==> config.mk <==
export PLATFORM = ihp-sg13g2
export DESIGN_NAME = lookup_scan_ctrl
export DESIGN_NICKNAME = d
export VERILOG_FILES = /design/src/rtl/lookup_scan_ctrl.sv
export SDC_FILE = /design/constraint.sdc
export NUM_CORES = 1
export LEC_CHECK = 0
export BUFFER_PORTS_ARGS = -buffer_cell sg13g2_buf_1
export CAP_MARGIN = 20
export CORE_ASPECT_RATIO = 1.2
export CORE_MARGIN = 25
export CORE_UTILIZATION = 30
export DETAILED_ROUTE_END_ITERATION = 8
export GPL_TIMING_DRIVEN = 0
export PLACE_DENSITY = 0.53
export REMOVE_ABC_BUFFERS = 1
export SYNTH_ARGS = -nofsm -noshare
export SYNTH_HDL_FRONTEND = slang
export SYNTH_SLANG_ARGS = --single-unit
==> constraint.sdc <==
create_clock -name clk -period 1.8 [get_ports clk]
set_clock_uncertainty 0.1 [all_clocks]
set_input_delay 0.36 -clock clk [delete_from_list [all_inputs] [get_ports clk]]
set_output_delay 0.36 -clock clk [all_outputs]
set_load 0.05 [all_outputs]
==> src/rtl/lookup_scan_ctrl.sv <==
// Scans an external cell store one read per cycle and reports the first matching cell.
// Define LOOKUP_SCAN_BEST_RANK_EN to scan every cell and report the highest-rank hit instead.
module lookup_scan_ctrl #(
  parameter int N_CELLS = 16,
  parameter int ADDR_W  = 4,
  parameter int DATA_W  = 8
) (
  input  logic              clk,
  input  logic              rst_n,
  input  logic              q_valid,
  output logic              q_ready,
  input  logic [DATA_W-1:0] q_index,
  input  logic [DATA_W-1:0] q_metadata,
  input  logic              q_is_meta,
  input  logic              abort,
  output logic              cell_rd_en,
  output logic [ADDR_W-1:0] cell_addr,
  input  logic              cell_elt_def,
  input  logic [DATA_W-1:0] cell_rank,
  input  logic [DATA_W-1:0] cell_low,
  input  logic [DATA_W-1:0] cell_high,
  input  logic [DATA_W-1:0] cell_index,
  input  logic [DATA_W-1:0] cell_value,
  output logic              r_valid,
  input  logic              r_ready,
  output logic              r_found,
  output logic [DATA_W-1:0] r_value,
  output logic [DATA_W-1:0] r_context,
  output logic [ADDR_W-1:0] r_addr
);
  typedef enum logic [1:0] {IDLE, SCAN, DRAIN, RESP} state_t;

  localparam logic [ADDR_W-1:0] LAST = ADDR_W'(N_CELLS - 1);

  state_t            state_q, state_d;
  logic [ADDR_W-1:0] cnt_q, cnt_d;
  logic              cmp_vld_q, cmp_vld_d;
  logic [ADDR_W-1:0] cmp_addr_q, cmp_addr_d;
  logic [DATA_W-1:0] qi_q, qi_d, qm_q, qm_d;
  logic              qs_q, qs_d;
  logic              rf_q, rf_d;
  logic [DATA_W-1:0] rv_q, rv_d, rc_q, rc_d;
  logic [ADDR_W-1:0] ra_q, ra_d;
  logic              match, hit, take;

  // Compare stage: read data belongs to the address issued on the previous cycle.
  assign match = cell_elt_def && (cell_index == qi_q) && (qm_q >= cell_low) &&
                 (qm_q <= cell_high) && qs_q;
  assign hit   = cmp_vld_q && match && (state_q == SCAN || state_q == DRAIN);
`ifdef LOOKUP_SCAN_BEST_RANK_EN
  assign take  = hit && (!rf_q || (cell_rank > rc_q));
`else
  assign take  = hit;
`endif

  assign cell_addr = cnt_q;
  assign r_found   = r_valid && rf_q;
  assign r_value   = r_valid ? rv_q : '0;
  assign r_context = r_valid ? rc_q : '0;
  assign r_addr    = r_valid ? ra_q : '0;

  always_comb begin
    state_d    = state_q;
    cnt_d      = cnt_q;
    cmp_addr_d = cnt_q;
    qi_d       = qi_q;
    qm_d       = qm_q;
    qs_d       = qs_q;
    rf_d       = rf_q;
    rv_d       = rv_q;
    rc_d       = rc_q;
    ra_d       = ra_q;
    q_ready    = 1'b0;
    cell_rd_en = 1'b0;
    r_valid    = 1'b0;
    if (take) begin
      rf_d = 1'b1;
      rv_d = cell_value;
      rc_d = cell_rank;
      ra_d = cmp_addr_q;
    end
    case (state_q)
      IDLE: begin
        q_ready = 1'b1;
        cnt_d   = '0;
        if (q_valid) begin
          qi_d    = q_index;
          qm_d    = q_metadata;
          qs_d    = q_is_meta;
          rf_d    = 1'b0;
          rv_d    = '0;
          rc_d    = '0;
          ra_d    = '0;
          state_d = SCAN;
        end
      end
      SCAN: begin
        cell_rd_en = 1'b1;
`ifndef LOOKUP_SCAN_BEST_RANK_EN
        if (take) begin
          cell_rd_en = 1'b0;
          cnt_d      = '0;
          state_d    = RESP;
        end else
`endif
        if (cnt_q == LAST) state_d = DRAIN;
        else               cnt_d   = cnt_q + ADDR_W'(1);
      end
      DRAIN: begin
        cnt_d   = '0;
        state_d = RESP;
      end
      RESP: begin
        r_valid = 1'b1;
        if (r_ready) begin
          rf_d    = 1'b0;
          rv_d    = '0;
          rc_d    = '0;
          ra_d    = '0;
          state_d = IDLE;
        end
      end
      default: state_d = IDLE;
    endcase
    // Abort beats a same-cycle hit and drops any captured result.
    if (abort && (state_q == SCAN || state_q == DRAIN)) begin
      cell_rd_en = 1'b0;
      cnt_d      = '0;
      rf_d       = 1'b0;
      rv_d       = '0;
      rc_d       = '0;
      ra_d       = '0;
      state_d    = IDLE;
    end
    cmp_vld_d = cell_rd_en;
  end

  always_ff @(posedge clk) begin
    if (!rst_n) begin
      state_q    <= IDLE;
      cnt_q      <= '0;
      cmp_vld_q  <= 1'b0;
      cmp_addr_q <= '0;
      qi_q       <= '0;
      qm_q       <= '0;
      qs_q       <= 1'b0;
      rf_q       <= 1'b0;
      rv_q       <= '0;
      rc_q       <= '0;
      ra_q       <= '0;
    end else begin
      state_q    <= state_d;
      cnt_q      <= cnt_d;
      cmp_vld_q  <= cmp_vld_d;
      cmp_addr_q <= cmp_addr_d;
      qi_q       <= qi_d;
      qm_q       <= qm_d;
      qs_q       <= qs_d;
      rf_q       <= rf_d;
      rv_q       <= rv_d;
      rc_q       <= rc_d;
      ra_q       <= ra_d;
    end
  end
endmodule

==> ihp-sg13g2_excerpts/config.mk <==
# Excerpt of ihp-sg13g2/config.mk
# A value set with ?= is a default, which the design's own settings replace.
export DONT_USE_CELLS += \
sg13g2_lgcp_1 \
sg13g2_sighold \
sg13g2_slgcp_1 \
sg13g2_dfrbp_2
export IO_PLACER_V ?= Metal2
export IO_PLACER_H ?= Metal3
export CORE_MARGIN ?= 17.5
export PLACE_DENSITY ?= 0.65
export MIN_ROUTING_LAYER    ?= Metal2
export MAX_ROUTING_LAYER    ?= Metal5
==> ihp-sg13g2_excerpts/tech.lef <==
# Excerpt of ihp-sg13g2/lef/sg13g2_tech.lef
LAYER Metal1
  TYPE ROUTING ;
  DIRECTION HORIZONTAL ;
  PITCH 0.42 ;
  WIDTH 0.16 ;
END Metal1
LAYER Metal2
  TYPE ROUTING ;
  DIRECTION VERTICAL ;
  PITCH 0.48 ;
  WIDTH 0.20 ;
END Metal2
LAYER Metal3
  TYPE ROUTING ;
  DIRECTION HORIZONTAL ;
  PITCH 0.42 ;
  WIDTH 0.20 ;
END Metal3
LAYER Metal4
  TYPE ROUTING ;
  DIRECTION VERTICAL ;
  PITCH 0.48 ;
  WIDTH 0.20 ;
END Metal4
LAYER Metal5
  TYPE ROUTING ;
  DIRECTION HORIZONTAL ;
  PITCH 0.42 ;
  WIDTH 0.20 ;
END Metal5
# Excerpt of ihp-sg13g2/lef/sg13g2_stdcell.lef
SITE CoreSite
  CLASS CORE ;
  SIZE 0.48 BY 3.78 ;
END CoreSite
==> ihp-sg13g2_excerpts/setRC.tcl <==
# Excerpt of ihp-sg13g2/setRC.tcl
# Resistance in kohm and capacitance in pF, per um of wire. Final timing uses extracted values instead.
set_layer_rc -layer Metal2 -resistance 2.53519E-03 -capacitance 1.69121E-04
set_layer_rc -layer Metal3 -resistance 1.54329E-03 -capacitance 1.82832E-04
set_layer_rc -layer Metal4 -resistance 6.31424E-04 -capacitance 1.66454E-04
set_layer_rc -layer Metal5 -resistance 6.84051E-04 -capacitance 8.57431E-05
set_wire_rc -signal -resistance 2.07259E-03 -capacitance 1.73072E-04
set_wire_rc -clock -resistance 2.48603E-03 -capacitance 1.44812E-04
==> ihp-sg13g2_excerpts/cells.lib <==
/* Parts of the Liberty data used for synthesis and timing (excerpt, values as in the source).
   Cells: for some kinds of gate, the type with the most total area after synthesis (run 1). Some
   cells of the worst setup path after synthesis (run 1) are included. Delay tables are given for
   some arcs of that path. Of an arc's conditions, only those that set its delay on the path are
   kept. The other tables are samples, cut to their first index points. Everything else is left out.
   */
/* ihp-sg13g2/lib/sg13g2_stdcell_typ_1p20V_25C.lib */
library (sg13g2_stdcell_typ_1p20V_25C) {
  delay_model : table_lookup;
  capacitive_load_unit (1,pf);
  leakage_power_unit : "1pW";
  time_unit : "1ns";
  voltage_unit : "1V";
  nom_temperature : 25;
  nom_voltage : 1.2;
  operating_conditions (sg13g2_stdcell_typ_1p20V_25C) {
    process : 1;
    temperature : 25;
    voltage : 1.2;
  }
  power_lut_template (POWER_7x7ds1) {
    variable_1 : input_transition_time;
    variable_2 : total_output_net_capacitance;
  }
  lu_table_template (TIMING_DELAY_7x7ds1) {
    variable_1 : input_net_transition;
    variable_2 : total_output_net_capacitance;
  }
  power_lut_template (passive_POWER_7x1ds1) {
    variable_1 : input_transition_time;
  }
  cell (sg13g2_a221oi_1) {
    area : 14.5152;
    pin (Y) {
      direction : "output";
      function : "!((A1*A2)+(B1*B2)+C1)";
      timing () {
        related_pin : "B1";
        timing_sense : negative_unate;
        timing_type : combinational;
        when : "(A1 * !A2 * B2 * !C1)";
        cell_rise (TIMING_DELAY_7x7ds1) {
          index_1 ("0.0186, 0.0966, 0.174, 0.3294, 0.6408, 1.263, 2.5074");
          index_2 ("0.001, 0.0234, 0.039, 0.0648, 0.108, 0.18, 0.3");
          values ( \
            "0.0954356, 0.296232, 0.433787, 0.660945, 1.04095, 1.67418, 2.72955", \
            "0.122105, 0.32595, 0.464102, 0.691878, 1.0722, 1.70558, 2.76193", \
            "0.141586, 0.351917, 0.490416, 0.718543, 1.0994, 1.73289, 2.78956", \
            "0.169938, 0.40228, 0.54362, 0.772564, 1.15366, 1.78748, 2.84372", \
            "0.207464, 0.48954, 0.64349, 0.881386, 1.26593, 1.90095, 2.95675", \
            "0.254606, 0.618826, 0.801697, 1.06937, 1.4767, 2.12261, 3.17955", \
            "0.323366, 0.80188, 1.03714, 1.36095, 1.83484, 2.5348, 3.6255" \
          );
        }
      }
    }
    pin (A1) {
      direction : "input";
      capacitance : 0.00296655;
    }
    pin (A2) {
      direction : "input";
      capacitance : 0.00300247;
    }
    pin (B1) {
      direction : "input";
      capacitance : 0.00292453;
    }
    pin (B2) {
      direction : "input";
      capacitance : 0.00302059;
    }
    pin (C1) {
      direction : "input";
      capacitance : 0.0028559;
    }
  }
  cell (sg13g2_and2_1) {
    area : 9.072;
    cell_leakage_power : 137.61;
    pin (X) {
      direction : "output";
      function : "(A*B)";
      internal_power () {
        related_pin : "B";
        rise_power (POWER_7x7ds1) {
          index_1 ("0.0186, 0.0966");
          index_2 ("0.001, 0.0234");
          values ( \
            "0.00794628, 0.00835555", \
            "0.00769558, 0.00806195" \
          );
        }
      }
    }
    pin (A) {
      direction : "input";
      capacitance : 0.00254256;
    }
    pin (B) {
      direction : "input";
      capacitance : 0.00253612;
    }
  }
  cell (sg13g2_dfrbpq_1) {
    area : 48.9888;
    cell_leakage_power : 510.516;
    pin (Q) {
      direction : "output";
      function : "IQ";
    }
    pin (CLK) {
      direction : "input";
      capacitance : 0.00276968;
      internal_power () {
        rise_power (passive_POWER_7x1ds1) {
          index_1 ("0.0186, 0.0966, 0.174");
          values ( \
            "0.0110468, 0.0106605, 0.0106869" \
          );
        }
      }
    }
    pin (D) {
      direction : "input";
      capacitance : 0.00141962;
    }
    pin (RESET_B) {
      direction : "input";
      capacitance : 0.00508666;
    }
    ff (IQ,IQN) {
      clear : "RESET_B'";
      clocked_on : "CLK";
      next_state : "D";
    }
  }
  cell (sg13g2_mux2_1) {
    area : 18.144;
    cell_leakage_power : 246.339;
    pin (X) {
      direction : "output";
      function : "(!S*A0)+(S*A1)";
    }
    pin (A0) {
      direction : "input";
      capacitance : 0.00278055;
    }
    pin (A1) {
      direction : "input";
      capacitance : 0.00288461;
    }
    pin (S) {
      direction : "input";
      capacitance : 0.00505031;
    }
  }
  cell (sg13g2_nor2_1) {
    area : 7.2576;
    pin (Y) {
      direction : "output";
      function : "!(A+B)";
      timing () {
        related_pin : "A";
        timing_sense : negative_unate;
        timing_type : combinational;
        cell_fall (TIMING_DELAY_7x7ds1) {
          index_1 ("0.0186, 0.0966, 0.174, 0.3294, 0.6408, 1.263, 2.5074");
          index_2 ("0.001, 0.0234, 0.039, 0.0648, 0.108, 0.18, 0.3");
          values ( \
            "0.025147, 0.0766595, 0.111257, 0.168277, 0.263659, 0.422567, 0.687349", \
            "0.0514367, 0.123247, 0.160424, 0.218452, 0.313842, 0.472716, 0.7375", \
            "0.0665129, 0.158645, 0.202051, 0.265063, 0.362905, 0.521918, 0.786488", \
            "0.0866908, 0.21205, 0.267323, 0.343777, 0.45335, 0.618683, 0.883989", \
            "0.113926, 0.290583, 0.365769, 0.466, 0.602317, 0.793894, 1.07699", \
            "0.148626, 0.400171, 0.507214, 0.64446, 0.829718, 1.07396, 1.41199", \
            "0.191444, 0.541828, 0.697173, 0.897456, 1.15292, 1.49153, 1.93182" \
          );
        }
      }
    }
    pin (A) {
      direction : "input";
      capacitance : 0.00304068;
    }
    pin (B) {
      direction : "input";
      capacitance : 0.00291906;
    }
  }
  cell (sg13g2_o21ai_1) {
    area : 9.072;
    pin (Y) {
      direction : "output";
      function : "!((A1+A2)*B1)";
      timing () {
        related_pin : "A2";
        timing_sense : negative_unate;
        timing_type : combinational;
        cell_fall (TIMING_DELAY_7x7ds1) {
          index_1 ("0.0186, 0.0966, 0.174, 0.3294, 0.6408, 1.263, 2.5074");
          index_2 ("0.001, 0.0234, 0.039, 0.0648, 0.108, 0.18, 0.3");
          values ( \
            "0.0393224, 0.133673, 0.19786, 0.304057, 0.481726, 0.777599, 1.27088", \
            "0.0625656, 0.168741, 0.233757, 0.340186, 0.518086, 0.81456, 1.30742", \
            "0.0752713, 0.197652, 0.26575, 0.373535, 0.551716, 0.848064, 1.34173", \
            "0.0903018, 0.244209, 0.320506, 0.435625, 0.617644, 0.914489, 1.40805", \
            "0.105905, 0.314431, 0.408094, 0.540585, 0.739224, 1.04678, 1.54334", \
            "0.119384, 0.412472, 0.536391, 0.703169, 0.938571, 1.28172, 1.80436", \
            "0.127418, 0.532428, 0.707497, 0.935265, 1.23622, 1.65535, 2.25106" \
          );
        }
      }
    }
    pin (A1) {
      direction : "input";
      capacitance : 0.00337155;
    }
    pin (A2) {
      direction : "input";
      capacitance : 0.0033406;
    }
    pin (B1) {
      direction : "input";
      capacitance : 0.00320963;
    }
  }
}
* Use of the excerpt's cells after synthesis (run 1)
** Instances and area
- dfrbpq_1 :: number 49, area 2400.5 um2
- and2_1 :: number 66, area 598.8 um2
- mux2_1 :: number 20, area 362.9 um2
- a221oi_1 :: number 7, area 101.6 um2
- o21ai_1 :: number 8, area 72.6 um2
- nor2_1 :: number 7, area 50.8 um2
- types not in the excerpt (28) :: number 177, area 1698.2 um2
- total :: number 334, area 5285.3 um2

* Worst setup path after synthesis (run 1), arc by arc
OpenSTA, ideal clock, no wires.
** Launch
- Path kind :: input -> output
- Input arrival :: 0.3600 ns
** Arc by arc
- nand2b_1 :: arc A_N->Y, edge in and out fall->fall, input slew 0.0000 ns, output load 0.0029 pF, cell delay 0.0632 ns
- a221oi_1 :: arc B1->Y, edge in and out fall->rise, input slew 0.0397 ns, output load 0.0035 pF, cell delay 0.1254 ns
- o21ai_1 :: arc A2->Y, edge in and out rise->fall, input slew 0.1140 ns, output load 0.0058 pF, cell delay 0.0891 ns
- a221oi_1 :: arc A1->Y, edge in and out fall->rise, input slew 0.0566 ns, output load 0.0201 pF, cell delay 0.2928 ns
- nor2_1 :: arc A->Y, edge in and out rise->fall, input slew 0.3163 ns, output load 0.0151 pF, cell delay 0.1623 ns
- nor3_1 :: arc C->Y, edge in and out fall->rise, input slew 0.1145 ns, output load 0.0500 pF, cell delay 0.5259 ns
** At the end point
- Data arrival time :: 1.6187 ns
- Data required time :: 1.3400 ns
- Slack :: -0.2787 ns

==> results of run 1 <==
synth_stat cells:
cell,n,area (µm²)
buf_4,1,14.5
or2_1,1,9.07
or3_2,1,14.5
mux2_1,20,363
o21ai_1,8,72.6
nor3_2,1,16.3
nand2b_1,12,109
and2_1,66,599
and3_1,3,38.1
xor2_1,5,72.6
nor2_1,7,50.8
a21o_1,2,25.4
nand3_1,21,191
nand2b_2,1,14.5
buf_2,1,9.07
nor3_1,6,54.4
a221oi_1,7,102
tiehi,1,7.26
nor2b_1,12,109
a21oi_1,26,236
or4_1,2,29.0
nand3b_1,1,12.7
xnor2_1,12,174
and4_1,2,29.0
inv_1,11,59.9
a22oi_1,1,10.8
nand2_1,28,203
nor4_1,4,43.5
buf_8,2,47.2
buf_1,14,102
dfrbpq_1,49,2400
nand4_1,4,43.5
or3_1,1,12.7
or2_2,1,10.9
registers in the layout, summed over array words and instances, names as in the netlist:
register and count:
qs_q 1, qi_q 8, qm_q 8, rv_q 8, rc_q 8, cmp_addr_q 4
cmp_vld_q 1, cell_addr 4, ra_q 4, rf_q 1, state_q 2
worst max-delay path by stage:
stage | startpoint | to | slack (ns) | depth (start not counted)
3_5_place_dp | cell_high[1] | cell_rd_en | -0.46 | 8
4_1_cts | cell_high[1] | cell_rd_en | -0.03 | 8
3_3_place_gp | rst_n | rc_q[4]$_SDFF_PP0_ | -0.86 | 5
5_1_grt | cell_high[1] | cell_rd_en | -0.08 | 9
2_1_floorplan | cell_high[1] | cell_rd_en | -0.28 | 6
6_report | cell_index[7] | cell_rd_en | 0.01 | 8
per-stage QoR:
step	power (mW)	TNS [ns]
detailed placement	1.84	-6.94
CTS	2.55	-0.0426
global route	2.65	-0.0817
global placement	1.81	-24.37
finish	2.53	0
floorplan	1.72	-4.81
metal layers:
metal	track usage	vias to the layer above	wire length [µm]
Metal3	0.0821	25	5730
Metal2	0.131	1121	6680
Metal4	0.00211	0	232
Metal5	0	-	0
Metal1	-	1480	-
critical path, delay by kind of cell:
kind | cells | cell delay, ns
XOR/XNOR | 1 | 0.08
AND/OR/NAND/NOR | 5 | 0.73
buffers and inverters | 2 | 0.16
area by class of cell:
| class | count | area (µm²) |
|---|---|---|
| multi-input cells | 255 | 2680 |
| tie cells | 49 | 356 |
| inverters | 11 | 59.9 |
| fillers | 1161 | 10400 |
| clock buffers | 9 | 212 |
| repair buffers | 138 | 1160 |
| clock inverters | 7 | 38.1 |
| flip-flops and latches | 49 | 2410 |
power groups by stage:
stage	clock network [mW]	logic (mW)	registers, mW
6_report	0.679	0.311	1.54
5_1_grt	0.755	0.352	1.55
4_1_cts	0.706	0.301	1.54
3_5_place_dp	0	0.282	1.56
3_3_place_gp	0	0.244	1.56
2_1_floorplan	0	0.162	1.56
placed cells by master, fill, tap and decap left out, types with 7 or more instances in the layout:
cell and n:
buf_1 102, and2_1 66, tiehi 49, dfrbpq_1 44, buf_2 30, nand2_1 27
a21oi_1 26, nand3_1 21, mux2_1 20, inv_1 18, nand2b_1 12, xnor2_1 12
buf_8 12, nor2b_1 11, o21ai_1 8, a221oi_1 7
kinds of logic (layout without fill, tap and decap cells):
kind of cell | count (synthesis) | count (layout) | share of synthesized area
compound gates | 44 | 44 | 0.0844
xor+xnor | 17 | 17 | 0.0467
buf+inv | 29 | 165 | 0.0439
flops | 49 | 49 | 0.454
mux | 20 | 20 | 0.0687
other cells | 1 | 49 | 0.00137
simple gates | 174 | 174 | 0.301
repair_timing:
| item | CTS | global route |
|---|---|---|
| cloned | 0 | 0 |
| setup buffers | 14 | 9 |
| pin swaps | 4 | 9 |
| gates resized for setup | 28 | 28 |
| endpoints found under the setup margin | 38 | 43 |
==> run summary, run 1 <==
Status: finished, final reports clean
Max-fanout violation count: 0
Cell internal pwr: 2.04 mW
Hold depth: 2
Pre-CTS setup slack: -0.464 ns
NetSw: 496 µW
Yosys warns: 1
CP Launch Type: input port
Seq/Total Area, Yosys: 0.454
Peak per-stage delay on the critical path: 0.28 ns
DR WL/cell: 24.4 µm
1st-iter DRT viols: 90
Final hold slack: 0.188 ns
DP Wirelength: 10200 µm
Critical path data required time: 1.34 ns
Max rail drop VDD: 5.45 mV
Initial antenna violation count: 0
Diodes inserted: 0
CTS tree: built
Kind of critical path: input port to output port
Final wirelength: 12600 µm
Area after DPL: 6330 µm²
Part of the power in registers: 0.609
Vias in the first global route: 2863
Global-route usage over all layers: 0.0525
Mean area per synthesized cell: 15.8 µm²
DIE HEIGHT: 195 µm
FF-to-FF setup slack: 0.10 ns
Leakage: 668 nW
Hold EP: rf_q$_SDFF_PP0_
Ports: 91
Achievable frequency: 560 MHz
Reg2reg path depth: 9
Slew @ Worst Pin: 0.240 ns
Tcrit/Tclk final: 0.993
Area delta synth->final: 30.8%
First-pass GRT wire length: 19600 µm
Fin crit period: 1.79 ns
Clock buffer count from CTS: 9
GP Congestion: 0.525
DR vias: 2626
RR Startpoint: qi_q[7]$_SDFFE_PN0P_
Arrival @ worst endpoint: 1.33 ns
Worst setup margin: 0.0132 ns
Clock slew at reported path FFs: 0.03 ns
Full die area: 33400 µm²
Final instance area: 6910 µm²
I/O Buffers: 90
Share of cells above drive strength 1: 0.116
Vias per inst: 5.07
Comb pwr share: 0.123
CP max stage cell: or4_1
DR pass1 iterations: 4
Synthesized instance count: 334
Die extent in x: 171 µm
Hold Startpoint: rf_q$_SDFF_PP0_
RSZ-0062 raised after global routing: true
Largest fanout on the critical path: 4
Max-slew violation total from the final report: 0
Switch share: 0.196
Clock sinks: 49
Post-Syn Area: 5290 µm²
Number of cell rows: 38
Drt drc: 0
FF-to-FF End: rv_q[3]$_SDFF_PP0_
CTS Hold Buffers Added: 0
Clk Latency, worst-skew pair: 0.18 ns
Largest net degree at the start of global routing: 9
# Taps: 0
CP cell instances: buf_2, xnor2_1, nand4_1, or3_1, or4_1, nor2_2, nor3_2, buf_8
H-tree lvl count: 3
Clock Tree Buf Depth: 2
Clock power frac: 0.268
Worst Hold Class: register to register
Max_slew headroom: 0.904
Number of synthesized register bits: 49
Number of distinct library cells after synthesis: 34
Global route total overflow: 0
Max-cap violations: 0
Pwr dens: 366 nW/µm²
Core area: 17300 µm²
Layout net count: 576
Non-Filler Instances: 518
Crit end category: output port
Dpl cells: 484
Final Hold Violating Endpoints: 0
Fin util: 0.400
# setup viols final: 0
Root Driver: buf_8
Post-DRT Antenna Nets: 0
Starting density of the core: 0.305
Note: power is estimated with default switching activity, not from simulation.
==> inputs of run 2 (changes only) <==
--- a/config.mk
+++ b/config.mk
@@ -9,11 +9,11 @@
 export CAP_MARGIN = 20
 export CORE_ASPECT_RATIO = 1.2
 export CORE_MARGIN = 25
-export CORE_UTILIZATION = 30
+export CORE_UTILIZATION = 54
+export CTS_CLUSTER_SIZE = 7
 export DETAILED_ROUTE_END_ITERATION = 8
 export GPL_TIMING_DRIVEN = 0
-export PLACE_DENSITY = 0.53
-export REMOVE_ABC_BUFFERS = 1
+export PLACE_DENSITY = 0.86
 export SYNTH_ARGS = -nofsm -noshare
 export SYNTH_HDL_FRONTEND = slang
 export SYNTH_SLANG_ARGS = --single-unit
==> run summary, run 2 (synthesis gave the netlist of run 1 again) <==
Status: complete, but fails checks
Violated checks: setup timing
Cell family with the largest share of critical-path delay: simple AND/OR/NAND/NOR gates
Largest fanout on the critical path: 6 (+2)
CP Capture Point: cell_rd_en
CP Launch Type: register
Tcrit/Tclk final: 1.01 (+0.0128)
CP cell instances: xnor2_1, and3_2, a221oi_1, a221oi_1, nor2_2, nor3_2, buf_8
Critical path data required time: 1.34 ns (about the same)
Initial antenna violation count: 0 (unchanged)
Share of cells above drive strength 1: 0.122 (+0.00574)
Clock slew at reported path FFs: 0.05 ns (+0.02 ns)
GP Congestion: 0.548 (+4.3%)
Die extent in x: 140 µm (-18%)
I/O Buffers: 90 (unchanged)
Fin util: 0.721 (+0.322)
# Taps: 0 (unchanged)
Buf+Inv Stages, Crit Path: 1 (-1)
Peak per-stage delay on the critical path: 0.23 ns (-0.05 ns)
Clock Tree Buf Depth: 2 (unchanged)
Clk Latency, worst-skew pair: 0.24 ns (+0.06 ns)
Arrival @ worst endpoint: 1.35 ns (+0.02 ns)
RR Startpoint: qm_q[4]$_SDFFE_PN0P_
Fin crit period: 1.81 ns (+0.0230 ns)
Drt drc: 0 (unchanged)
Root Driver: buf_4
Final wirelength: 12400 µm (-2.0%)
Kind of critical path: register to output port
FF-to-FF setup slack: 0.12 ns (+0.02 ns)
Clock sinks: 49 (unchanged)
Full die area: 22200 µm² (-34%)
Global route total overflow: 0 (unchanged)
Post-DRT Antenna Nets: 0 (unchanged)
Critical path startpoint: qm_q[7]$_SDFFE_PN0P_
DR pass1 iterations: 4 (unchanged)
Vias per inst: 5.43 (+7.1%)
Global-route usage over all layers: 0.0787 (+0.0262)
Core area: 9500 µm² (-45%)
Starting density of the core: 0.556 (+0.251)
H-tree lvl count: 3 (unchanged)
Most frequent cells in the layout: 99 x buf_1, 65 x and2_1, 49 x tiehi
Pwr dens: 335 nW/µm² (-8.6%)
DR WL/cell: 24.3 µm (-0.50%)
Dpl cells: 489 (+1.0%)
Achievable frequency: 553 MHz (-1.3%)
DR vias: 2768 (+5.4%)
1st-iter DRT viols: 183 (+100%)
Overall Power: 2.29 mW (-9.4%)
Worst Hold Class: input port to register
Crit end category: output port
Layout net count: 568 (-1.4%)
Vias in the first global route: 2825 (-1.3%)
Slew @ Worst Pin: 0.234 ns (-0.00664 ns)
Reg2reg path depth: 10 (+1)
DIE HEIGHT: 158 µm (-19%)
Cell mode on critical path: a221oi_1
Max-slew violation total from the final report: 0 (unchanged)
Ports: 91 (unchanged)
Worst setup margin: -0.00981 ns (-0.0230 ns)
Max_slew headroom: 0.907 (+0.00265)
DP Wirelength: 9990 µm (-2.3%)
Diodes inserted: 0 (unchanged)
Worst path depth: 7 (-1)
Non-Filler Instances: 510 (-1.5%)
Max rail drop VDD: 6.29 mV (+15%)
CTS Hold Buffers Added: 0 (unchanged)
Largest net degree at the start of global routing: 9 (unchanged)
CP max stage cell: dfrbpq_2
FF-to-FF End: rv_q[0]$_SDFF_PP0_
Hold Startpoint: q_metadata[3]
Commonest non-fill, non-tap cell in the layout: buf_1
Clock buffer count from CTS: 9 (unchanged)
CTS tree: built
RSZ-0062 raised after global routing: true
First-pass GRT wire length: 18900 µm (-3.7%)
Max-fanout violation count: 0 (unchanged)
Max-cap violations: 0 (unchanged)
Area delta synth->final: 29.7%
Final Hold Violating Endpoints: 0 (unchanged)
Leakage: 203 nW (-70%)
# setup viols final: 1 (+1)
Number of cell rows: 28 (-26%)
run 2: changes by cell type in the layout (fill, tap and decap cells not counted), sizes merged:
cell / change
buf: -8
run 2: power by group:
part	switching, mW	internal (mW)	total, mW
Clock	0.253	0.196	0.450
Sequential	0.0274	1.52	1.55
Combinational	0.170	0.129	0.299
Total	0.451	1.84	2.29
run 2: layout make-up:
cell class,instances,area [µm²]
tie,49,356
sequential,49,2420
timing repair buffer,115,1020
clock inverter,7,38.1
buffer,15,163
multi-input combinational,255,2670
fill,453,2650
clock buffer,9,131
inverter,11,59.9
run 2: metrics by stage:
| stage | TNS (ns) | worst slack [ns] | instance area (µm²) | hold slack [ns] |
|---|---|---|---|---|
| after global placement | -0.352 | -0.352 | 6290 | 0.180 |
| final | -0.00981 | -0.00981 | 6850 | 0.185 |
| after global routing | -0.110 | -0.110 | 6850 | 0.167 |
| after CTS | -0.0658 | -0.0658 | 6760 | 0.169 |
| after detailed placement | -4.82 | -0.393 | 6420 | 0.189 |
| after floorplan | -0.0749 | -0.0749 | 5640 | 0.164 |
run 2: worst register-to-register path: stages, from the launching register on:
cell and delay [ns]:
dfrbpq_2 0.23, inv_1 0.06, a221oi_1 0.15, a221oi_1 0.10, or4_1 0.23, buf_8 0.10
buf_1 0.08, nor3_2 0.14, buf_8 0.12, buf_1 0.09, mux2_1 0.18
run 2: layer usage:
metal	vias to the layer above	GRT usage	routed length, µm
Metal2	1212	0.216	6770
Metal4	0	0.00494	593
Metal5	-	0	0
Metal1	1469	-	-
Metal3	87	0.109	5020
run 2: timing repair:
item / 4_1_cts / 5_1_grt
resized for setup: 52 / 16
pin swaps: 3 / 5
setup endpoints to repair: 40 / 35
setup buffers: 2 / 6
run 2: worst min path at each step:
stage	to	slack, ns	depth (start not counted)
6_report	qm_q[3]$_SDFFE_PN0P_	0.18	3
5_1_grt	qm_q[7]$_SDFFE_PN0P_	0.17	3
4_1_cts	qm_q[3]$_SDFFE_PN0P_	0.17	3
3_5_place_dp	rf_q$_SDFF_PP0_	0.19	2
3_3_place_gp	rf_q$_SDFF_PP0_	0.18	2
2_1_floorplan	rf_q$_SDFF_PP0_	0.16	2
